[src/rtl/tmds_pkg.sv]
// Shared constants and helpers for the DVI TMDS encoder: control symbols,
// symbol and disparity widths, and a byte popcount.
package tmds_pkg;

    localparam int CNT_W = 5;
    localparam int SYM_W = 10;

    localparam logic [SYM_W-1:0] CTRL_00 = 10'h354;
    localparam logic [SYM_W-1:0] CTRL_01 = 10'h0AB;
    localparam logic [SYM_W-1:0] CTRL_10 = 10'h154;
    localparam logic [SYM_W-1:0] CTRL_11 = 10'h2AB;

    function automatic logic [3:0] popcount8(input logic [7:0] v);
        logic [3:0] n;
        n = 4'd0;
        for (int i = 0; i < 8; i++) begin
            n = n + {3'b000, v[i]};
        end
        return n;
    endfunction

endpackage

[src/rtl/tmds_channel.sv]
// One TMDS channel: transition minimisation (stage 1) followed by DC balancing
// with a running disparity counter and control-symbol insertion (stage 2).
module tmds_channel
    import tmds_pkg::*;
(
    input  logic             clk,
    input  logic             rst,
    input  logic [7:0]       d,
    input  logic [1:0]       c,
    input  logic             de,
    output logic [SYM_W-1:0] q
);

    logic [3:0]              n1d_s;
    logic                    use_xnor_s;
    logic [8:0]              qm_s;
    logic [8:0]              qm_r;
    logic [3:0]              n1_r;
    logic                    de_r;
    logic [1:0]              c_r;
    logic signed [CNT_W-1:0] cnt_r;
    logic signed [CNT_W-1:0] cnt_nxt_s;
    logic signed [CNT_W-1:0] n1_sx_s;
    logic signed [CNT_W-1:0] bal_s;
    logic [SYM_W-1:0]        q_nxt_s;

    // Stage 1 combinational: XOR/XNOR chain chosen to minimise transitions
    always_comb begin
        n1d_s      = popcount8(d);
        use_xnor_s = (n1d_s > 4'd4) || ((n1d_s == 4'd4) && (d[0] == 1'b0));
        qm_s       = 9'd0;
        qm_s[0]    = d[0];
        for (int i = 1; i < 8; i++) begin
            if (use_xnor_s) begin
                qm_s[i] = ~(qm_s[i-1] ^ d[i]);
            end else begin
                qm_s[i] = qm_s[i-1] ^ d[i];
            end
        end
        qm_s[8] = ~use_xnor_s;
    end

    // Stage 1 register: q_m, its ones count, and the aligned DE/control bits
    always_ff @(posedge clk or posedge rst) begin
        if (rst) begin
            qm_r <= 9'd0;
            n1_r <= 4'd0;
            de_r <= 1'b0;
            c_r  <= 2'b00;
        end else begin
            qm_r <= qm_s;
            n1_r <= popcount8(qm_s[7:0]);
            de_r <= de;
            c_r  <= c;
        end
    end

    // Stage 2 combinational: choose inversion to steer disparity toward zero
    always_comb begin
        n1_sx_s   = $signed({1'b0, n1_r});
        // bal_s is N1 - N0; 5-bit wrap is harmless as the result stays in range
        bal_s     = n1_sx_s + n1_sx_s - 5'sd8;
        q_nxt_s   = CTRL_00;
        cnt_nxt_s = cnt_r;
        if (!de_r) begin
            case (c_r)
                2'b00:   q_nxt_s = CTRL_00;
                2'b01:   q_nxt_s = CTRL_01;
                2'b10:   q_nxt_s = CTRL_10;
                2'b11:   q_nxt_s = CTRL_11;
                default: q_nxt_s = CTRL_00;
            endcase
            cnt_nxt_s = 5'sd0;
        end else if ((cnt_r == 5'sd0) || (bal_s == 5'sd0)) begin
            if (qm_r[8]) begin
                q_nxt_s   = {2'b01, qm_r[7:0]};
                cnt_nxt_s = cnt_r + bal_s;
            end else begin
                q_nxt_s   = {2'b10, ~qm_r[7:0]};
                cnt_nxt_s = cnt_r - bal_s;
            end
        end else if (((cnt_r > 5'sd0) && (bal_s > 5'sd0)) ||
                     ((cnt_r < 5'sd0) && (bal_s < 5'sd0))) begin
            q_nxt_s   = {1'b1, qm_r[8], ~qm_r[7:0]};
            cnt_nxt_s = cnt_r - bal_s + (qm_r[8] ? 5'sd2 : 5'sd0);
        end else begin
            q_nxt_s   = {1'b0, qm_r[8], qm_r[7:0]};
            cnt_nxt_s = cnt_r + bal_s - (qm_r[8] ? 5'sd0 : 5'sd2);
        end
    end

    // Stage 2 register: output symbol and running disparity
    always_ff @(posedge clk or posedge rst) begin
        if (rst) begin
            q     <= CTRL_00;
            cnt_r <= 5'sd0;
        end else begin
            q     <= q_nxt_s;
            cnt_r <= cnt_nxt_s;
        end
    end

endmodule

[src/rtl/tmds_encoder.sv]
// Three-channel TMDS encoder; syncs ride on the blue channel's control bits,
// green and red carry 00 during blanking.
module tmds_encoder
    import tmds_pkg::*;
(
    input  logic             clk,
    input  logic             rst,
    input  logic [7:0]       red_in,
    input  logic [7:0]       green_in,
    input  logic [7:0]       blue_in,
    input  logic             hsync_in,
    input  logic             vsync_in,
    input  logic             de_in,
    output logic [SYM_W-1:0] tmds_blue,
    output logic [SYM_W-1:0] tmds_green,
    output logic [SYM_W-1:0] tmds_red
);

    tmds_channel u_ch0_blue (
        .clk (clk),
        .rst (rst),
        .d   (blue_in),
        .c   ({vsync_in, hsync_in}),
        .de  (de_in),
        .q   (tmds_blue)
    );

    tmds_channel u_ch1_green (
        .clk (clk),
        .rst (rst),
        .d   (green_in),
        .c   (2'b00),
        .de  (de_in),
        .q   (tmds_green)
    );

    tmds_channel u_ch2_red (
        .clk (clk),
        .rst (rst),
        .d   (red_in),
        .c   (2'b00),
        .de  (de_in),
        .q   (tmds_red)
    );

endmodule
[config.mk]
export PLATFORM = asap7
export DESIGN_NAME = tmds_encoder
export DESIGN_NICKNAME = d
export VERILOG_FILES = /design/src/rtl/tmds_pkg.sv /design/src/rtl/tmds_channel.sv /design/src/rtl/tmds_encoder.sv
export SDC_FILE = /design/constraint.sdc
export NUM_CORES = 1
export LEC_CHECK = 0
export ABC_AREA = 0
export BUFFER_PORTS_ARGS = -buffer_cell BUFx2_ASAP7_75t_R
export CORE_MARGIN = 1.2
export CORE_UTILIZATION = 30
export CORNER = TC
export CTS_CLUSTER_SIZE = 8
export DETAILED_ROUTE_END_ITERATION = 10
export HOLD_SLACK_MARGIN = 6.0
export PLACE_DENSITY = 0.45
export SETUP_SLACK_MARGIN = 40.0
export SLEW_MARGIN = 20
export SYNTH_ARGS = -nofsm -noshare
export SYNTH_HDL_FRONTEND = slang
export SYNTH_SLANG_ARGS = --single-unit
[constraint.sdc]
# times in ps, capacitances in fF
create_clock -name clk -period 940 [get_ports clk]
set_input_delay 94 -clock clk [delete_from_list [all_inputs] [get_ports clk]]
set_output_delay 94 -clock clk [all_outputs]
set_load 2 [all_outputs]
After elaboration in Yosys (flattened, before gate mapping)
Cells that the tools add are included.
{"block": "classes", "n_eq_ne": 6, "add_sub_neg": 60, "muxes": 52, "reduce_logical": 25, "order_cmp": 15, "n_bitwise": 51}
{"operator": "4-bit by 1-bit adder with 4-bit output", "count": 36}
{"operator": "10-bit two-way mux", "count": 12}
{"operator": "5-bit two-way mux", "count": 12}
{"operator": "10-bit one-hot mux with 4 select lines", "count": 1}
{"operator": "5-bit adder", "count": 6}
{"operator": "5-bit by 1-bit > comparator with 1-bit output (second input constant)", "count": 6}
{"operator": "5-bit logical NOT", "count": 6}
{"operator": "5-bit by 1-bit < comparator with 1-bit output (second input constant)", "count": 6}
{"operator": "5-bit subtractor", "count": 6}
{"operator": "1-bit inverter", "count": 27}
{"operator": "8-bit inverter", "count": 3}
{"operator": "1-bit two-way mux", "count": 21}
{"operator": "1-bit bitwise XOR", "count": 21}
{"operator": "4-bit by 4-bit adder with 5-bit output", "count": 3}
{"operator": "5-bit subtractor (second input constant)", "count": 3}
{"operator": "1-bit by 1-bit adder with 2-bit output", "count": 6}
{"operator": "4-bit by 3-bit equality test with 1-bit output (second input constant)", "count": 3}
{"operator": "4-bit by 3-bit > comparator with 1-bit output (second input constant)", "count": 3}
{"operator": "2-bit two-way mux", "count": 6}
{"operator": "1-bit logical AND", "count": 9}
{"operator": "1-bit logical OR", "count": 9}
{"operator": "2-bit equality test (second input constant)", "count": 2}
{"operator": "2-bit by 1-bit equality test with 1-bit output (second input constant)", "count": 1}
{"operator": "2-bit logical NOT", "count": 1}
{"block": "word_totals", "elab_cells": 223, "ff_bits": 87, "inputBits": 29}

Depth between registers and ports, before layout
Gate-level depths: netlist of the first run.
{"block": "depth", "ltp_word": 30, "ltp_mapped": 19, "depth_no_buf": 17}

Modules after synthesis
From an unflattened synthesis of the first run, not the netlist that was laid out.
{"block": "hier_totals", "cells_unflattened": 568, "area_unflattened_um2": 87.699}
{"mod": "tmds_channel", "cells_per_inst": 189, "area_per_inst_um2": 29.218, "n_inst": 3, "seq_area_each_um2": 11.372}
{"mod": "tmds_encoder", "cells_per_inst": 1, "area_per_inst_um2": 0.044, "n_inst": 1, "seq_area_each_um2": 0.000}

Worst setup path after synthesis of the first run
Ideal clock, no wire load.
{"block": "synth_path", "path_kind": "input to register", "from": "in green_in[0]", "to": "reg u_ch1_green.n1_r[3]", "path_stages": 19, "t_required_ps": 921.5, "arrival_time_ps": 841.6, "setup_time_ps": 18.5, "setup_slack_ps": 79.9, "path_buffers": 2, "cell_sequence": "BUFx6f XOR2x2 FAx1 FAx1 INVx1 FAx1 OA31x2 OAI22x1 AO221x1 BUFx6f XOR2x2 FAx1 INVx1 FAx1 FAx1 INVx1 AND3x1 AO21x1 AND2x4"}
{"block": "synth_via", "elab_chain_len": 30, "word_cells_on_any_way": 40}
{"item": "from (decl)", "line_no": "tmds_encoder.sv:9", "source": "input logic [7:0] green_in,"}
{"item": "parallel branches: the longest is 29 deep, another holds 4-bit by 1-bit adder with 4-bit output"}
{"item": "4-bit by 1-bit adder with 4-bit output (*)", "line_no": "tmds_pkg.sv:17", "source": "n = n + {3'b000, v[i]};"}
{"item": "to (signal assigned)", "line_no": "tmds_channel.sv:52", "source": "n1_r <= popcount8(qm_s[7:0]);"}
{"item": "to (decl)", "line_no": "tmds_channel.sv:18", "source": "logic [3:0] n1_r;"}
Mark *: on every way between the ends.

Worst setup path after layout of the first run
Ends and elaborated chain as after synthesis.

==> metrics.md, run 1 <==
| Metric | Value |
|---|---|
| Hold_buf cts | `0` |
| Post-CTS Resized | `0` |
| Setup TNS | `0 ps` |
| Rows | `59` |
| DR DRC count | `0` |
| RSZ-0062 raised after global routing | `no` |
| CTS tree | `built` |
| Worst setup path class | `input port to flip-flop` |
| Worst min path class | `input port to flip-flop` |
| Die width | `about 19 µm` |
| Nets | `726` |
| Arrival time worst endpoint | `875 ps` |
| Max-Cap Viols | `0` |
| Worst reg2reg startpoint | `u_ch0_blue.n1_r[0]` |
| Status | `finished, final reports clean` |
| Post-Route WL | `about 1300 µm` |
| Clock Skew | `4.12 ps` |
| Root Buffer Master | `BUFx4` |
| Remaining antenna violation count | `0` |
| 1st-pass router iterations | `2` |
| Tmin final | `approximately 830 ps` |
| Critical path endpoint category | `flip-flop` |
| Synth Cell Area | `79.6 µm²` |
| Most common cell after layout, fill and taps aside | `INVx1` |
| Reg2reg setup slack | `around 560 ps` |
| Die ar. | `349 µm²` |
| Largest net degree at the start of global routing | `60` |
| Fmax | `around 1.2 GHz` |
| Clock transition at path regs | `27 ps` |
| Total global routing overflow | `0` |
| Share of cells above drive strength 1 | `0.346` |
| Synthesis-stage register bit count | `84` |
| Detail Placement HPWL | `1030 µm` |
| Worst Hold End | `u_ch2_red.de_r` |
| Synth warnings | `1` |
| Area contributors post-synth | `DFFASRHQNx1, XNOR2x2, FAx1, XOR2x2, INVx1` |
| Routed len/inst | `roughly 1.7 µm` |
| Power density over cell area | `9360 nW/µm²` |
| IO Port Bufs | `between 50 and 60` |
| Clock share of power | `0.079` |
| Comb power frac | `0.695` |
| Hold Startpoint | `de_in` |
| Sink Count | `84` |
| Vias in the first global route | `approximately 4.8k` |
| Peak fanout along the critical path | `9` |
| Syn avg cell area | `0.151 µm²` |
| Area growth syn-to-layout | `15.4%` |
| Post-Syn Instances | `528` |
| Final Wtd Congestion | `0.520` |
| CTS Buf Count | `9` |
| # fillers | `1281` |
| Global-route wire length before repair | `~2200 µm` |
| Max-Slew Margin vs Limit | `0.394` |
| Sw Share | `0.407` |
| ANT cells | `0` |
| Area leader, netlist | `DFFASRHQNx1` |
| Worst hold slack | `between 20 and 30 ps` |
| Top-Level Pins | `59` |
| Hold Crit Depth | `1` |
| Gr usage total | `0.0487` |
| Final Setup Violations | `0` |
| Reg2Reg Depth | `7` |
| Fin crit share | `0.881` |
| Post-synthesis sequential area ratio | `0.400` |
| Setup Fix Bufs, Post-CTS | `0` |
| FF-to-FF End | `u_ch0_blue.cnt_r[4]` |
| Final Hold Vio Count | `0` |
| Die Y | `18.7 µm` |
| Sw Pwr | `0.349 mW` |
| CTS Buffer Depth | `2` |
| Sequential share of power | `0.226` |
| Top cell type's share of synthesized area | `0.400` |
| Critical Path RT | `roughly 990 ps` |
| Most frequent cells in the layout | `INVx1, DFFASRHQNx1, TIEHIx1` |
| Initial Util | `0.308` |
| Slew @ Worst Pin | `194 ps` |
| VDD IR max | `2.98 mV` |
| Number of distinct library cells after synthesis | `38` |
| LEAKAGE | `53.7 nW` |
| DRT iter0 DRCs | `81` |
| CTS H-tree lvls | `3` |
| Critical Path Start Type | `input port` |
| Clk Latency, worst-skew pair | `65 ps` |
| Final Max Tran Viols | `0` |
| Core box area | `258 µm²` |
| Internal Power | `0.510 mW` |
| Drt via density | `5.83` |
| Vias | `4618` |
kinds of logic after synthesis:
kind of cell               synth area share
AOI/OAI and AO/OA                     0.127
xor gates and xnor gates              0.188
adders and majority gates            0.0718
buffers and inverters                0.0706
DFF                                   0.400
other                              0.000550
and+or+nand+nor                       0.142
sequential cells by signal (all words and copies together) (netlist names):
| register | flops |
|---|---|
| u_ch0_blue.q | 10 |
| u_ch1_green.q | 10 |
| u_ch2_red.q | 10 |
| u_ch0_blue.qm_r | 9 |
| u_ch1_green.qm_r | 9 |
| u_ch2_red.qm_r | 9 |
| u_ch0_blue.cnt_r | 4 |
| u_ch0_blue.n1_r | 4 |
| u_ch1_green.cnt_r | 4 |
| u_ch1_green.n1_r | 4 |
| u_ch2_red.cnt_r | 4 |
| u_ch2_red.n1_r | 4 |
| u_ch0_blue.c_r | 2 |
| u_ch2_red.de_r | 1 |
through the flow:
stage	cell area (µm²)	utilization	power (mW)	setup WS, ps	cells
after CTS	91.8	0.356	0.866	116	792
final	91.8	0.356	0.859	112	792
after floorplan	83.2	-	0.736	79.9	611
after detailed placement	90.0	0.349	0.797	47.1	776
after global routing	91.8	0.356	0.898	80.1	792
after global placement	90.0	0.349	0.794	72.6	776
power by group through the flow:
stage,combinational [mW],clock [mW],sequential [mW]
6_report,0.597,0.0680,0.194
3_5_place_dp,0.600,0,0.197
5_1_grt,0.627,0.0738,0.197
2_1_floorplan,0.546,0,0.190
4_1_cts,0.601,0.0704,0.195
3_3_place_gp,0.596,0,0.198
cell usage after synthesis (all sizes together):
library cell / instances
AND2: 26
AND3: 10
AND4: 11
AND5: 1
AO21: 26
AO22: 3
AO221: 5
AO31: 2
AO32: 2
AOI21: 7
AOI211: 2
AOI221: 1
BUF: 16
DFFASRHQN: 84
FA: 28
INV: 98
NAND2: 27
NAND3: 4
NOR2: 16
NOR3: 1
OA21: 14
OA211: 9
OA22: 2
OA222: 1
OA31: 1
OAI21: 10
OAI22: 2
OR2: 6
OR3: 16
OR4: 3
TIEHI: 1
XNOR2: 62
XOR2: 31
worst max path at each step:
stage                           start             endpoint  slack [ps]  cells after the start
after global placement    green_in[0]  u_ch1_green.n1_r[3]          73                     19
after CTS                 green_in[0]  u_ch1_green.n1_r[3]         116                     19
final                     green_in[0]  u_ch1_green.n1_r[3]         112                     19
after floorplan           green_in[0]  u_ch1_green.n1_r[3]          80                     19
after global routing      green_in[0]  u_ch1_green.n1_r[3]          80                     19
after detailed placement  green_in[0]  u_ch1_green.n1_r[3]          47                     19
metal layers:
layer / share of wire / vias to the layer above / routed length [µm] / global-route usage
M7: 0 / - / 0 / 0
M6: 0 / 0 / 0 / 0
M5: 0.033 / 0 / 44 / 0.0161
M4: 0.056 / 42 / 75 / 0.0154
M3: 0.54 / 143 / 715 / 0.107
M2: 0.37 / 2630 / 495 / 0.0985
M1: - / 1803 / - / -
cell type report:
type / instances / area [µm²] / area share
clock buffers: 11 / 1.30 / 0.0141
clock inverters: 5 / 0.510 / 0.00556
inverters: 98 / 4.32 / 0.0470
multi-input cells: 329 / 42.1 / 0.458
flip-flops and latches: 84 / 31.8 / 0.347
well taps: 118 / 3.44 / 0.0375
tie cells: 84 / 3.67 / 0.0400
repair buffers: 63 / 4.67 / 0.0508
critical path: stages:
cell	delay, ps
BUFx2	28
XOR2x2	37
FAx1	79
FAx1	78
INVx1	19
FAx1	124
INVx1	38
AND5x1	45
AO221x1	30
XOR2x2	36
FAx1	61
INVx1	18
FAx1	25
FAx1	49
BUFx3	28
INVx1	9
AND3x1	27
AO21x1	25
AND2x4	21
No activity file was read; power rests on OpenSTA's default activity.
==> run 2: changes to the inputs <==
Settings changed: CORE_ASPECT_RATIO from default to 0.8.
==> run 2 against run 1 <==
Effect of this change:
- non-clock buffer count fell by 2
- critical endpoint unchanged
- critical path depth down 1
- via count grew 2.0%
- sequential power about the same
- final cell count shrank 1.8%
- largest power group unchanged
- sequential share of layout area up 0.099 points
- fmax down 3.4%
- die area increased by 0.14%
- clock skew is 0.44 ps higher
- hold slack lost 1.0 ps
- register-to-register slack worse by 6 ps
- sequential cell count is the same
==> metrics.md, run 2 (synthesis results as in run 1) <==
| Metric | Value |
|---|---|
| Status | `finished, final reports clean` |
| VDD IR max | `about 1.8 mV` |
| Internal Power | `0.511 mW` |
| Nets | `724` |
| Gr usage total | `0.0497` |
| Sink Count | `84` |
| Worst min path class | `input port to flip-flop` |
| CP dominant cell by count | `FAx1` |
| Total global routing overflow | `0` |
| CTS Buf Count | `9` |
| Critical Path RT | `988 ps` |
| Most common cell after layout, fill and taps aside | `INVx1` |
| Clk Latency, worst-skew pair | `66 ps` |
| M4 Routed Length | `95 µm` |
| Clock share of power | `0.082` |
| Area growth syn-to-layout | `15.1%` |
| Max-Cap Viols | `0` |
| Critical Path Start Type | `input port` |
| Routed len/inst | `1.73 µm` |
| Remaining antenna violation count | `0` |
| Global-route wire length before repair | `2270 µm` |
| Top-Level Pins | `59` |
| Fmax | `approximately 1.2 GHz` |
| Tmin final | `around 860 ps` |
| Drt via density | `approximately 6.1` |
| Worst hold slack | `24.5 ps` |
| CTS tree | `built` |
| Sw Pwr | `0.349 mW` |
| Fin crit share | `0.912` |
| Core box area | `260 µm²` |
| Worst reg2reg startpoint | `u_ch0_blue.cnt_r[1]` |
| Worst path cell trace | `BUFx2 -> XOR2x2 -> FAx1 -> FAx1 -> INVx1 -> FAx1 -> INVx1 -> AND5x1 -> AO221x1 -> XOR2x2 -> FAx1 -> INVx1 -> FAx1 -> FAx1 -> INVx1 -> AND3x1 -> AO21x1 -> AND2x4` |
| Peak fanout along the critical path | `9` |
| DR DRC count | `0` |
| Largest net degree at the start of global routing | `51` |
| Clock Skew | `~4.6 ps` |
| Setup TNS | `0 ps` |
| Post-Route WL | `1340 µm` |
| IO Port Bufs | `58` |
| Final Setup Violations | `0` |
| Most frequent cells in the layout | `INVx1, DFFASRHQNx1, TIEHIx1` |
| Die ar. | `around 350 µm²` |
| Share of cells above drive strength 1 | `0.344` |
| CP top delay family | `adder cells` |
| Slew @ Worst Pin | `approximately 200 ps` |
| Power density over cell area | `about 9400 nW/µm²` |
| Finished Layout Cells | `778` |
| Max-Slew Margin vs Limit | `0.379` |
| Critical path endpoint category | `flip-flop` |
| CTS H-tree lvls | `3` |
| Setup Fix Bufs, Post-CTS | `0` |
| Final Max Tran Viols | `0` |
| Largest regs | `u_ch0_blue.q (10), u_ch1_green.q (10), u_ch2_red.q (10)` |
| M3 wire length | `639 µm` |
| CTS Buffer Depth | `2` |
| Sequential share of power | `0.225` |
| Vias in the first global route | `between 4k and 5k` |
| Die width | `20.6 µm` |
| 1st-pass router iterations | `3` |
| Placed cells | `762` |
| ANT cells | `0` |
| Initial Util | `0.306` |
| Final Wtd Congestion | `0.517` |
| Crit path to | `u_ch1_green.n1_r[3]` |
| Worst setup path class | `input port to flip-flop` |
| FF-to-FF End | `u_ch0_blue.cnt_r[4]` |
| Hold_buf cts | `0` |
| LEAKAGE | `53.5 nW` |
| M2 WL | `roughly 580 µm` |
| Reg2reg setup slack | `557 ps` |
| Rows | `53` |
| Detail Placement HPWL | `between 1000 and 1500 µm` |
| Final Hold Vio Count | `0` |
| Critical path startpoint | `green_in[0]` |
| Die Y | `17.0 µm` |
| CP max stage cell | `FAx1` |
| Reg2Reg Depth | `6` |
| Root Buffer Master | `BUFx4` |
| RSZ-0062 raised after global routing | `no` |
| Total Power | `0.860 mW` |
| Comb power frac | `0.693` |
| Clock transition at path regs | `27 ps` |
| Crit-path max cell delay | `118 ps` |
| WP depth | `18` |
| Arrival time worst endpoint | `905 ps` |
| Vias | `4710` |
| WP buf/inv | `5` |
| Post-CTS Resized | `0` |
| DRT iter0 DRCs | `between 100 and 150` |
| Sw Share | `0.406` |
-- run 2: stage by stage --
| stage | utilization | area (µm²) | setup slack (ps) |
|---|---|---|---|
| after global placement | 0.345 | 89.5 | 32.8 |
| after floorplan | - | 83.2 | 79.9 |
| after detailed placement | 0.345 | 89.5 | 7.32 |
| after CTS | 0.353 | 91.5 | 77.3 |
| after global routing | 0.353 | 91.5 | 44.8 |
| final | 0.353 | 91.5 | 82.9 |
-- run 2: how the worst min path moves through the flow --
| stage | start | to | slack, ps | cells after the start |
|---|---|---|---|---|
| after floorplan | u_ch1_green.qm_r[2] | u_ch1_green.q[2] | 71 | 2 |
| after global placement | u_ch2_red.qm_r[4] | u_ch2_red.q[4] | 71 | 2 |
| after detailed placement | u_ch2_red.qm_r[6] | u_ch2_red.q[6] | 73 | 2 |
| after CTS | de_in | u_ch2_red.de_r | 21 | 1 |
| after global routing | de_in | u_ch2_red.de_r | 17 | 1 |
| final | de_in | u_ch2_red.de_r | 25 | 1 |
-- run 2: layer usage --
metal,part of all wire,global-route usage
M7,0,0
M6,0,0
M2,0.43,0.116
M5,0.024,0.0117
M3,0.48,0.0942
M4,0.071,0.0223
-- run 2: power groups by stage --
stage / Combinational, mW / Sequential (mW) / Clock (mW)
2_1_floorplan: 0.546 / 0.190 / 0
3_3_place_gp: 0.598 / 0.197 / 0
3_5_place_dp: 0.600 / 0.197 / 0
4_1_cts: 0.601 / 0.194 / 0.0724
5_1_grt: 0.628 / 0.197 / 0.0764
6_report: 0.596 / 0.193 / 0.0703
-- run 2: layout make-up --
cell class	instances	area [µm²]
Tap cell	106	3.09
Clock inverter	3	0.525
Tie cell	84	3.67
Clock buffer	13	1.55
Inverter	98	4.32
Multi-Input combinational cell	329	42.1
Timing Repair Buffer	61	4.49
Sequential cell	84	31.8
Fill cell	1226	168
==> run 3: changes to the inputs <==
Settings changed: BUFFER_PORTS_ARGS -buffer_cell BUFx2_ASAP7_75t_R to default, DONT_BUFFER_PORTS from default to 1, PLACE_DENSITY 0.45 to 0.43.
==> run 3 against run 2 <==
Effect of this change:
- sequential share of layout area grew 1.6 points
- clock-buffer cell count shrank 2
- worst setup slack gained 36 ps
- fmax grew 4.3%
- via count shrank 4.0%
- non-clock buffer count shrank 53
- core utilization shrank 1.5 points
- clock skew grew 0.063 ps
- die area is the same
- global-route usage shrank 0.068 points
- critical path depth shrank 1
- critical path type unchanged
==> metrics.md, run 3 (synthesis results as in run 1) <==
| Metric | Value |
|---|---|
| Max-Cap Viols | `0` |
| CTS Buf Count | `9` |
| Final Max Tran Viols | `0` |
| Tmin final | `between 800 and 900 ps` |
| Largest net degree at the start of global routing | `between 60 and 70` |
| Critical Path Start Type | `input port` |
| DR DRC count | `0` |
| Gr usage total | `0.0491` |
| Critical path endpoint category | `flip-flop` |
| Most frequent cells in the layout | `INVx1, DFFASRHQNx1, TIEHIx1` |
| Global-route wire length before repair | `roughly 2200 µm` |
| CP dominant cell by count | `FAx1` |
| Die width | `slightly above 20 µm` |
| Area of the multi-input gates | `42.1 µm²` |
| Rows | `53` |
| Sink Count | `84` |
| Setup Fix Bufs, Post-CTS | `0` |
| Initial Util | `0.306` |
| Highest routed metal layer | `M5` |
| Final Wtd Congestion | `0.516` |
| Critical Path RT | `approximately 990 ps` |
| Routed len/inst | `1.87 µm` |
| Final Setup Violations | `0` |
| Worst path cell trace | `XOR2x2 -> FAx1 -> FAx1 -> INVx1 -> FAx1 -> INVx1 -> AND5x1 -> AO221x1 -> XOR2x2 -> FAx1 -> INVx1 -> FAx1 -> FAx1 -> INVx1 -> AND3x1 -> AO21x1 -> AND2x4` |
| Fmax | `approximately 1.2 GHz` |
| Clock transition at path regs | `29 ps` |
| Die ar. | `350 µm²` |
| IO Port Bufs | `0` |
| CP max stage cell | `FAx1` |
| Area growth syn-to-layout | `10.1%` |
| Arrival time worst endpoint | `869 ps` |
| Clock Skew | `roughly 4.6 ps` |
| Vias | `4521` |
| Worst min path class | `input port to async pin` |
| Root Buffer Master | `BUFx4` |
| Vias in the first global route | `4398` |
| Total global routing overflow | `0` |
| Fin crit share | `0.874` |
| RSZ-0062 raised after global routing | `no` |
| Sequential cell area | `roughly 32 µm²` |
| Largest regs | `u_ch0_blue.q (10), u_ch1_green.q (10), u_ch2_red.q (10)` |
| ANT cells | `0` |
| # fillers | `1260` |
| Remaining antenna violation count | `0` |
| Nets | `about 670` |
| Share of cells above drive strength 1 | `0.288` |
| CTS H-tree lvls | `3` |
| Clk Latency, worst-skew pair | `66 ps` |
| DRT iter0 DRCs | `~130` |
| Worst hold slack | `between 10 and 15 ps` |
| Core box area | `around 260 µm²` |
| Final Hold Vio Count | `0` |
| 1st-pass router iterations | `4` |
| Status | `finished, final reports clean` |
| Setup TNS | `0 ps` |
| Crit-path max cell delay | `around 120 ps` |
| M4 Routed Length | `84 µm` |
| M2 WL | `between 500 and 600 µm` |
| Detail Placement HPWL | `1060 µm` |
| Slew @ Worst Pin | `220 ps` |
| Post-Route WL | `1360 µm` |
| CTS tree | `built` |
| M3 wire length | `about 640 µm` |
| Max-Slew Margin vs Limit | `0.311` |
| Top-Level Pins | `59` |
| Peak fanout along the critical path | `9` |
| Die Y | `roughly 17 µm` |
| Drt via density | `6.24` |
| Worst setup path class | `input port to flip-flop` |
| Most common cell after layout, fill and taps aside | `INVx1` |
| CTS Buffer Depth | `2` |
[run 3: path summary, 6_finish.rpt]
kind                                startpoint                   to  slack, ps  cells after the start
max in group asynchronous                  rst       u_ch2_red.q[4]        736                      2
setup reg to reg           u_ch0_blue.cnt_r[1]  u_ch0_blue.cnt_r[4]        557                      6
min in group clk                      hsync_in    u_ch0_blue.c_r[0]         23                      1
hold reg to reg              u_ch2_red.qm_r[4]       u_ch2_red.q[4]         68                      2
hold / removal                             rst    u_ch0_blue.c_r[0]         12                      1
setup / recovery                   green_in[0]  u_ch1_green.n1_r[3]        119                     17
[run 3: final cells by class]
class,count,share of cell area
Multi-Input combinational cell,329,0.480
Sequential cell,84,0.363
Inverter,98,0.0493
Tie cell,84,0.0419
Tap cell,106,0.0353
Clock buffer,11,0.0145
Clock inverter,5,0.00849
Timing Repair Buffer,8,0.00699
[run 3: through the flow]
stage               worst slack (ps)  cell area (µm²)   util  instances
floorplan                       79.9             83.2      -        611
global placement                69.3             85.2  0.328        703
detailed placement              54.3             85.2  0.328        703
CTS                              123             87.5  0.337        724
global route                    90.9             87.6  0.337        725
finish                           119             87.6  0.337        725
[run 3: critical path, delay by kind of cell]
| kind | cells | cell delay [ps] |
|---|---|---|
| adder cells (fa/ha/maj) | 6 | 458 |
| AND/OR/NAND/NOR | 3 | 98 |
| buffers and inverters | 4 | 96 |
| XOR/XNOR | 2 | 64 |
| AO/OA/AOI/OAI | 2 | 55 |
[run 3: timing repair]
action,CTS,global route
gates resized for setup,0,0
hold buffers,5,1
hold endpoints to repair,5,1
[run 3: layer usage]
metal | up-vias | GRT usage
M3 | 162 | 0.0967
M5 | 0 | 0.0151
M2 | 2629 | 0.111
M1 | 1689 | -
M6 | 0 | 0
M4 | 41 | 0.0178
M7 | - | 0
Power of run 3 is not shown: default switching activity piles up to over one toggle a cycle in this logic, so the estimate is an artifact.
